### src/rtl/uart_rx_fifo_param.sv
// -----------------------------------------------------------------------------
// uart_rx_fifo_param
//
// Parametrised UART receiver: a 2-FF synchronised, oversampled serial front end
// feeding a first-word-fall-through receive FIFO. The consumer pops with
// rd_uart and sees the oldest byte on out whenever rx_empty is low.
//
// Parameters
//   DATA_BITS     data bits per frame (5..9), LSB first
//   CLKS_PER_BIT  clk cycles per bit (>= 4); mid-bit sample at CLKS_PER_BIT/2
//   FIFO_DEPTH    receive FIFO entries (power of two, >= 2)
//   PARITY_ODD    0 = even, 1 = odd parity (only with UART_PARITY_EN)
//
// Build option
//   UART_PARITY_EN  when defined, a parity bit follows the data bits and is
//                   checked; a mismatch pulses rxErr instead of pushing.
//
// Ports
//   clk        in   system clock, rising edge
//   reset      in   synchronous, active-low reset
//   rxEnabled  in   1 = receiver active, 0 = state machine held in IDLE
//   rx         in   asynchronous serial input, idles high
//   rd_uart    in   pop strobe, ignored while rx_empty=1
//   out        out  FIFO head, valid while rx_empty=0 (0 when empty)
//   rx_empty   out  FIFO empty
//   full       out  FIFO full
//   rxBusy     out  frame in progress
//   rxErr      out  1-cycle pulse on framing or parity error
//   overrun    out  1-cycle pulse when a good frame is dropped (FIFO full)
// -----------------------------------------------------------------------------
module uart_rx_fifo_param #(
  parameter int DATA_BITS    = 8,
  parameter int CLKS_PER_BIT = 16,
  parameter int FIFO_DEPTH   = 8,
  parameter int PARITY_ODD   = 0
) (
  input  logic                 clk,
  input  logic                 reset,
  input  logic                 rxEnabled,
  input  logic                 rx,
  input  logic                 rd_uart,
  output logic [DATA_BITS-1:0] out,
  output logic                 rx_empty,
  output logic                 full,
  output logic                 rxBusy,
  output logic                 rxErr,
  output logic                 overrun
);

  localparam int CW = $clog2(CLKS_PER_BIT);
  localparam int IW = $clog2(DATA_BITS);
  localparam int AW = $clog2(FIFO_DEPTH);

  localparam logic [CW-1:0] CNT_LAST = CW'(CLKS_PER_BIT - 1);
  localparam logic [CW-1:0] CNT_HALF = CW'(CLKS_PER_BIT / 2 - 1);
  localparam logic [IW-1:0] IDX_LAST = IW'(DATA_BITS - 1);

  typedef enum logic [2:0] {
    S_IDLE,
    S_START,
    S_DATA,
`ifdef UART_PARITY_EN
    S_PARITY,
`endif
    S_STOP,
    S_WAIT_IDLE
  } state_t;

  // ---------------------------------------------------------------------------
  // Input synchroniser. Resets to the idle line level so a reset never looks
  // like a start bit.
  // ---------------------------------------------------------------------------
  logic rx_meta;
  logic rxs;

  // NOTE: sequential state is always updated with non-blocking assignments so
  // every register samples the pre-edge value of its neighbours.
  always_ff @(posedge clk) begin
    if (!reset) begin
      rx_meta <= 1'b1;
      rxs     <= 1'b1;
    end else begin
      rx_meta <= rx;
      rxs     <= rx_meta;
    end
  end

  // ---------------------------------------------------------------------------
  // Receive state machine
  // ---------------------------------------------------------------------------
  state_t               state;
  logic [CW-1:0]        cnt;
  logic [IW-1:0]        idx;
  logic [DATA_BITS-1:0] shreg;
  logic                 push_req;
  logic                 stop_ok;

`ifdef UART_PARITY_EN
  logic par_err;
  assign stop_ok = rxs && !par_err;
`else
  assign stop_ok = rxs;
`endif

  always_ff @(posedge clk) begin
    if (!reset) begin
      state    <= S_IDLE;
      cnt      <= '0;
      idx      <= '0;
      shreg    <= '0;
      push_req <= 1'b0;
      rxErr    <= 1'b0;
`ifdef UART_PARITY_EN
      par_err  <= 1'b0;
`endif
    end else begin
      // Pulses default low and are raised for exactly one cycle below.
      push_req <= 1'b0;
      rxErr    <= 1'b0;

      if (!rxEnabled) begin
        // Disabling mid-frame silently drops the partial frame.
        state <= S_IDLE;
        cnt   <= '0;
        idx   <= '0;
      end else begin
        case (state)
          S_IDLE: begin
            if (!rxs) begin
              state <= S_START;
              cnt   <= '0;
            end
          end

          // Re-check the line at the middle of the start bit; a line that has
          // already returned high was a glitch and is ignored without error.
          S_START: begin
            if (cnt == CNT_HALF) begin
              cnt   <= '0;
              idx   <= '0;
              state <= rxs ? S_IDLE : S_DATA;
            end else begin
              cnt <= cnt + 1'b1;
            end
          end

          // Counter is now phase-aligned to mid-bit: each wrap is a sample.
          S_DATA: begin
            if (cnt == CNT_LAST) begin
              cnt   <= '0;
              shreg <= {rxs, shreg[DATA_BITS-1:1]};
              idx   <= idx + 1'b1;
              if (idx == IDX_LAST) begin
`ifdef UART_PARITY_EN
                state <= S_PARITY;
`else
                state <= S_STOP;
`endif
              end
            end else begin
              cnt <= cnt + 1'b1;
            end
          end

`ifdef UART_PARITY_EN
          // XOR of data and parity bit is 0 for even parity, 1 for odd.
          S_PARITY: begin
            if (cnt == CNT_LAST) begin
              cnt     <= '0;
              par_err <= ((^shreg) ^ rxs) != (PARITY_ODD != 0);
              state   <= S_STOP;
            end else begin
              cnt <= cnt + 1'b1;
            end
          end
`endif

          S_STOP: begin
            if (cnt == CNT_LAST) begin
              cnt <= '0;
              if (stop_ok) begin
                push_req <= 1'b1;
                state    <= S_IDLE;
              end else begin
                rxErr <= 1'b1;
                state <= S_WAIT_IDLE;
              end
            end else begin
              cnt <= cnt + 1'b1;
            end
          end

          // A line stuck low after a bad frame must not retrigger START.
          S_WAIT_IDLE: begin
            if (rxs) state <= S_IDLE;
          end

          default: state <= S_IDLE;
        endcase
      end
    end
  end

  assign rxBusy = (state != S_IDLE);

  // ---------------------------------------------------------------------------
  // Receive FIFO. Pointers carry one extra wrap bit so full and empty can be
  // told apart when the index bits match.
  // ---------------------------------------------------------------------------
  logic [DATA_BITS-1:0] mem [FIFO_DEPTH];
  logic [AW:0]          wptr;
  logic [AW:0]          rptr;
  logic                 do_pop;
  logic                 do_push;

  assign rx_empty = (wptr == rptr);
  assign full     = (wptr[AW] != rptr[AW]) && (wptr[AW-1:0] == rptr[AW-1:0]);

  // A pop while full frees the slot the simultaneous push needs.
  assign do_pop  = rd_uart && !rx_empty;
  assign do_push = push_req && (!full || do_pop);

  // NOTE: the storage array has no reset; only the pointers define which
  // entries are valid, and out is forced to zero while the FIFO is empty.
  always_ff @(posedge clk) begin
    if (do_push) mem[wptr[AW-1:0]] <= shreg;
  end

  always_ff @(posedge clk) begin
    if (!reset) begin
      wptr    <= '0;
      rptr    <= '0;
      overrun <= 1'b0;
    end else begin
      if (do_push) wptr <= wptr + 1'b1;
      if (do_pop)  rptr <= rptr + 1'b1;
      overrun <= push_req && full && !do_pop;
    end
  end

  assign out = rx_empty ? '0 : mem[rptr[AW-1:0]];

endmodule
### config.mk
export PLATFORM = asap7
export DESIGN_NAME = uart_rx_fifo_param
export DESIGN_NICKNAME = d
export VERILOG_FILES = /design/src/rtl/uart_rx_fifo_param.sv
export SDC_FILE = /design/constraint.sdc
export NUM_CORES = 1
export LEC_CHECK = 0
export ABC_AREA = 1
export BUFFER_PORTS_ARGS = -buffer_cell BUFx2_ASAP7_75t_R
export CAP_MARGIN = 15
export CORE_MARGIN = 0.75
export CORE_UTILIZATION = 60
export CORNER = WC
export CTS_CLUSTER_DIAMETER = 40
export DETAILED_ROUTE_END_ITERATION = 8
export PLACE_DENSITY = 0.79
export SETUP_SLACK_MARGIN = 15.0
export SLEW_MARGIN = 20
export SYNTH_ARGS = -nofsm -noshare
export SYNTH_HDL_FRONTEND = slang
export SYNTH_SLANG_ARGS = --single-unit
### constraint.sdc
# times in ps, capacitances in fF
create_clock -name clk -period 670 [get_ports clk]
set_input_delay 134 -clock clk [delete_from_list [all_inputs] [get_ports clk]]
set_output_delay 134 -clock clk [all_outputs]
set_load 5 [all_outputs]
==> metrics.log <==
[metrics] DIE HEIGHT: 13.1 um
[metrics] CP Data Required Time: 536 ps
[metrics] Placement Setup Slack: 140 ps
[metrics] most common cell after layout, fill and taps aside: AO21x1_ASAP7_75t_R
[metrics] detailed-router iteration count before antenna repair: 4
[metrics] Syn Std Cell Area: 81.0 um2
[metrics] number of CTS-inserted buffers: 9
[metrics] share of the synthesized area in the top cell type: 35.3%
[metrics] number of DRC violations after detailed routing: 0
[metrics] buffers inserted during post-CTS setup optimization: 0
[metrics] cell count of the worst reg-to-reg path: 7
[metrics] yosys synthesis warning count: 1
[metrics] final layout net count: 652
[metrics] R2R setup slack: 148 ps
[metrics] worst-case setup margin in the final layout: 58.9 ps
[metrics] run status: complete, no violations
[metrics] Final Critical Period: 611 ps
[metrics] GRT overflow: 0
[metrics] routability-driven placement congestion ratio: 0.553
[metrics] biggest area consumer among synthesized cells: DFFHQNx1_ASAP7_75t_R
[metrics] Peak VDD IR: 1.56 mV
[metrics] TritonCTS clock tree: done
[metrics] Slew Limit Headroom: 26.5%
[metrics] number of synthesized register bits: 98
[metrics] Root Driver: BUFx4_ASAP7_75t_R
[metrics] end of the worst register-to-register path: mem[0][3]
[metrics] placeable core area: 132 um2
[metrics] detailed placer's ending HPWL: 1000 um
[metrics] antenna-violating nets left: 0
[metrics] number of vias per cell after detailed routing: 7.12
[metrics] Power Density: 2720 nW/um2
[metrics] final clock skew: 7.33 ps
[metrics] most used cells in the layout excluding fill and tap cells: AO21x1_ASAP7_75t_R, INVx1_ASAP7_75t_R, DFFHQNx1_ASAP7_75t_R
[metrics] number of violations reported at the end of detailed-routing iteration 0: 121
[metrics] Hold Crit Start: rx
[metrics] final core utilization: 64.4%
[metrics] maximum net fanout on the critical path: 32
[metrics] count of distinct cell types in the synthesized netlist: 28
[metrics] crit path kind: register to output port
[metrics] Post-synth ARST share: 0%
[metrics] Worst-path clk slew: 49 ps
[metrics] maximum clock insertion buffer count: 2
[metrics] post-synthesis average cell area: 0.126 um2
[metrics] Routed WL per cell: 1.91 um
[metrics] Port Buffer Count: 17
[metrics] largest net degree at the start of global routing: 59
[metrics] post-layout power: 230 uW
[metrics] startpoint of the worst register-to-register path: wptr[2]
[metrics] xor and xnor area share after synthesis: 2.02%
[metrics] worst hold slack across all endpoints: 64.2 ps
[metrics] dominant combinational cell family by area after synthesis: compound AO/OA/AOI/OAI gates
[metrics] overall fraction of global-route tracks in use: 10.4%
[metrics] I/O pins: 18
[metrics] initial cell density of the core: 61.5%
[metrics] via count of the first global-routing pass: 4792
[metrics] first-pass GRT wire length: 2340 um
[metrics] hold-critical path endpoint: rx_meta
[metrics] Achievable Freq: 1.64 GHz
[metrics] kind of launch point of the worst setup path: register
[metrics] final clock period utilization by the worst path: 91.2%
[metrics] chip width: 13.1 um
[metrics] Least-Margin Pin Slew: 235 ps
[metrics] synthesized instance count: 644
[metrics] fraction of final layout cells with drive strength greater than 1: 11.3%
[metrics] Num Clock Sinks: 98
[metrics] kind of capture point of the worst setup path: output port
[metrics] largest cells by area after synthesis: DFFHQNx1_ASAP7_75t_R, NAND3x1_ASAP7_75t_R, AO21x1_ASAP7_75t_R
[metrics] unrepaired setup endpoints after global routing: no
[metrics] number of stages on the worst hold path: 2
[metrics] max-slew violation count: 0
[metrics] sequential cell area fraction in the yosys report: 35.3%
[metrics] Hold Crit Class: primary input to register
[metrics] Post-Route WL: 1410 um
[metrics] hold violation total from the final report: 0
[metrics] leading register cell type out of synthesis: DFFHQNx1_ASAP7_75t_R
[metrics] post-synthesis compound-gate area fraction: 26.8%
[metrics] post-synthesis simple-gate area fraction: 26.4%
[metrics] die footprint: 172 um2
[metrics] area growth from synthesis to final layout: 4.63%
[metrics] total nets after synthesis: 649
[metrics] crit path DAT: 477 ps
[metrics] maximum level of the CTS H-tree: 3
[metrics] adder-cell share of the synthesized area: 0%
[metrics] standby leakage power: 1.00 uW
[metrics] accumulated negative setup slack: 0 ps
[metrics] final setup violating endpoints: 0
[metrics] Std-Cell Rows: 42
[metrics] count of vias placed by the detailed router: 5237
[metrics] max-capacitance violation count: 0
[metrics] clock network latency to the later pin of the worst-skew pair: 99 ps
[metrics] count of inserted antenna diode cells: 0
-- per-stage QoR --
stage / std cells / instance area, um2
after floorplan: 644 / 81.0
after global placement: 718 / 82.2
after detailed placement: 720 / 82.4
after CTS: 736 / 84.7
after global routing: 736 / 84.7
final: 736 / 84.7
-- cell families (layout without fill, tap and decap cells) --
| logic type | Yosys count | count (layout) |
|---|---|---|
| DFF | 98 | 98 |
| xor gates and xnor gates | 10 | 10 |
| and+or+nand+nor | 188 | 188 |
| AOI/OAI and AO/OA | 211 | 211 |
| buffers and inverters | 137 | 145 |
-- metal layers --
metal  wire [um]  GRT usage [%]  vias to the layer above
M5            19           2.61                        0
M4            94           1.85                       14
M7             0              0                        -
M2           596           26.2                     2887
M3           697           20.1                      232
M1             -              -                     2104
M6             0              0                        0
-- critical path: stages, from the launching register on --
cell and delay, ps:
DFFHQNx1_ASAP7_75t_R 89, BUFx2_ASAP7_75t_R 103, AO21x1_ASAP7_75t_R 54, AO21x1_ASAP7_75t_R 24, AO21x1_ASAP7_75t_R 36, AOI21x1_ASAP7_75t_R 19, BUFx2_ASAP7_75t_R 47
-- worst max path at each step --
stage | from | endpoint | slack, ps | cells past startpoint
after floorplan | rptr[0] | out[0] | 175 | 4
after global placement | wptr[0] | out[2] | 154 | 5
after detailed placement | wptr[0] | out[0] | 140 | 5
after CTS | wptr[0] | out[0] | 22 | 5
after global routing | wptr[2] | out[1] | 37 | 5
final | register | out[0] | 59 | 6
-- state kept, by name, summed over array words and instances, names as in the netlist, named ones only --
register,count
idx,3
rxErr,1
rxs,1
wptr,4
shreg,8
push_req,1
mem,64
overrun,1
cnt,4
rptr,4
rx_meta,1
state,3
-- cells in the mapped netlist (3+ instances only) --
cell type               n
AND2x2_ASAP7_75t_R      7
AND3x1_ASAP7_75t_R     17
AO21x1_ASAP7_75t_R    101
AOI21x1_ASAP7_75t_R    37
BUFx2_ASAP7_75t_R      26
BUFx4f_ASAP7_75t_R      4
BUFx6f_ASAP7_75t_R      5
DFFHQNx1_ASAP7_75t_R   98
INVx1_ASAP7_75t_R      97
NAND2x1_ASAP7_75t_R    65
NAND3x1_ASAP7_75t_R    64
NOR2x1_ASAP7_75t_R     26
OA21x2_ASAP7_75t_R      3
OAI21x1_ASAP7_75t_R    68
XOR2x2_ASAP7_75t_R      6
-- layout make-up --
cell class	count	area, um2
fillers	693	46.9
multi-input cells	409	44.7
flip-flops and latches	98	28.6
inverters	99	4.36
well taps	84	2.45
repair buffers	30	2.35
clock buffers	10	1.36
clock inverters	6	0.889
-- power breakdown --
part	internal (uW)	switching [uW]
clock network	36.3	52.4
logic	1.80	3.06
registers	135	0.247
-- repair_timing --
action | in CTS | in global routing
gates resized for setup | 0 | 2
endpoints found under the setup margin | 0 | 9
hold buffers | 0 | 0
Note: power is estimated with default switching activity, not from simulation.
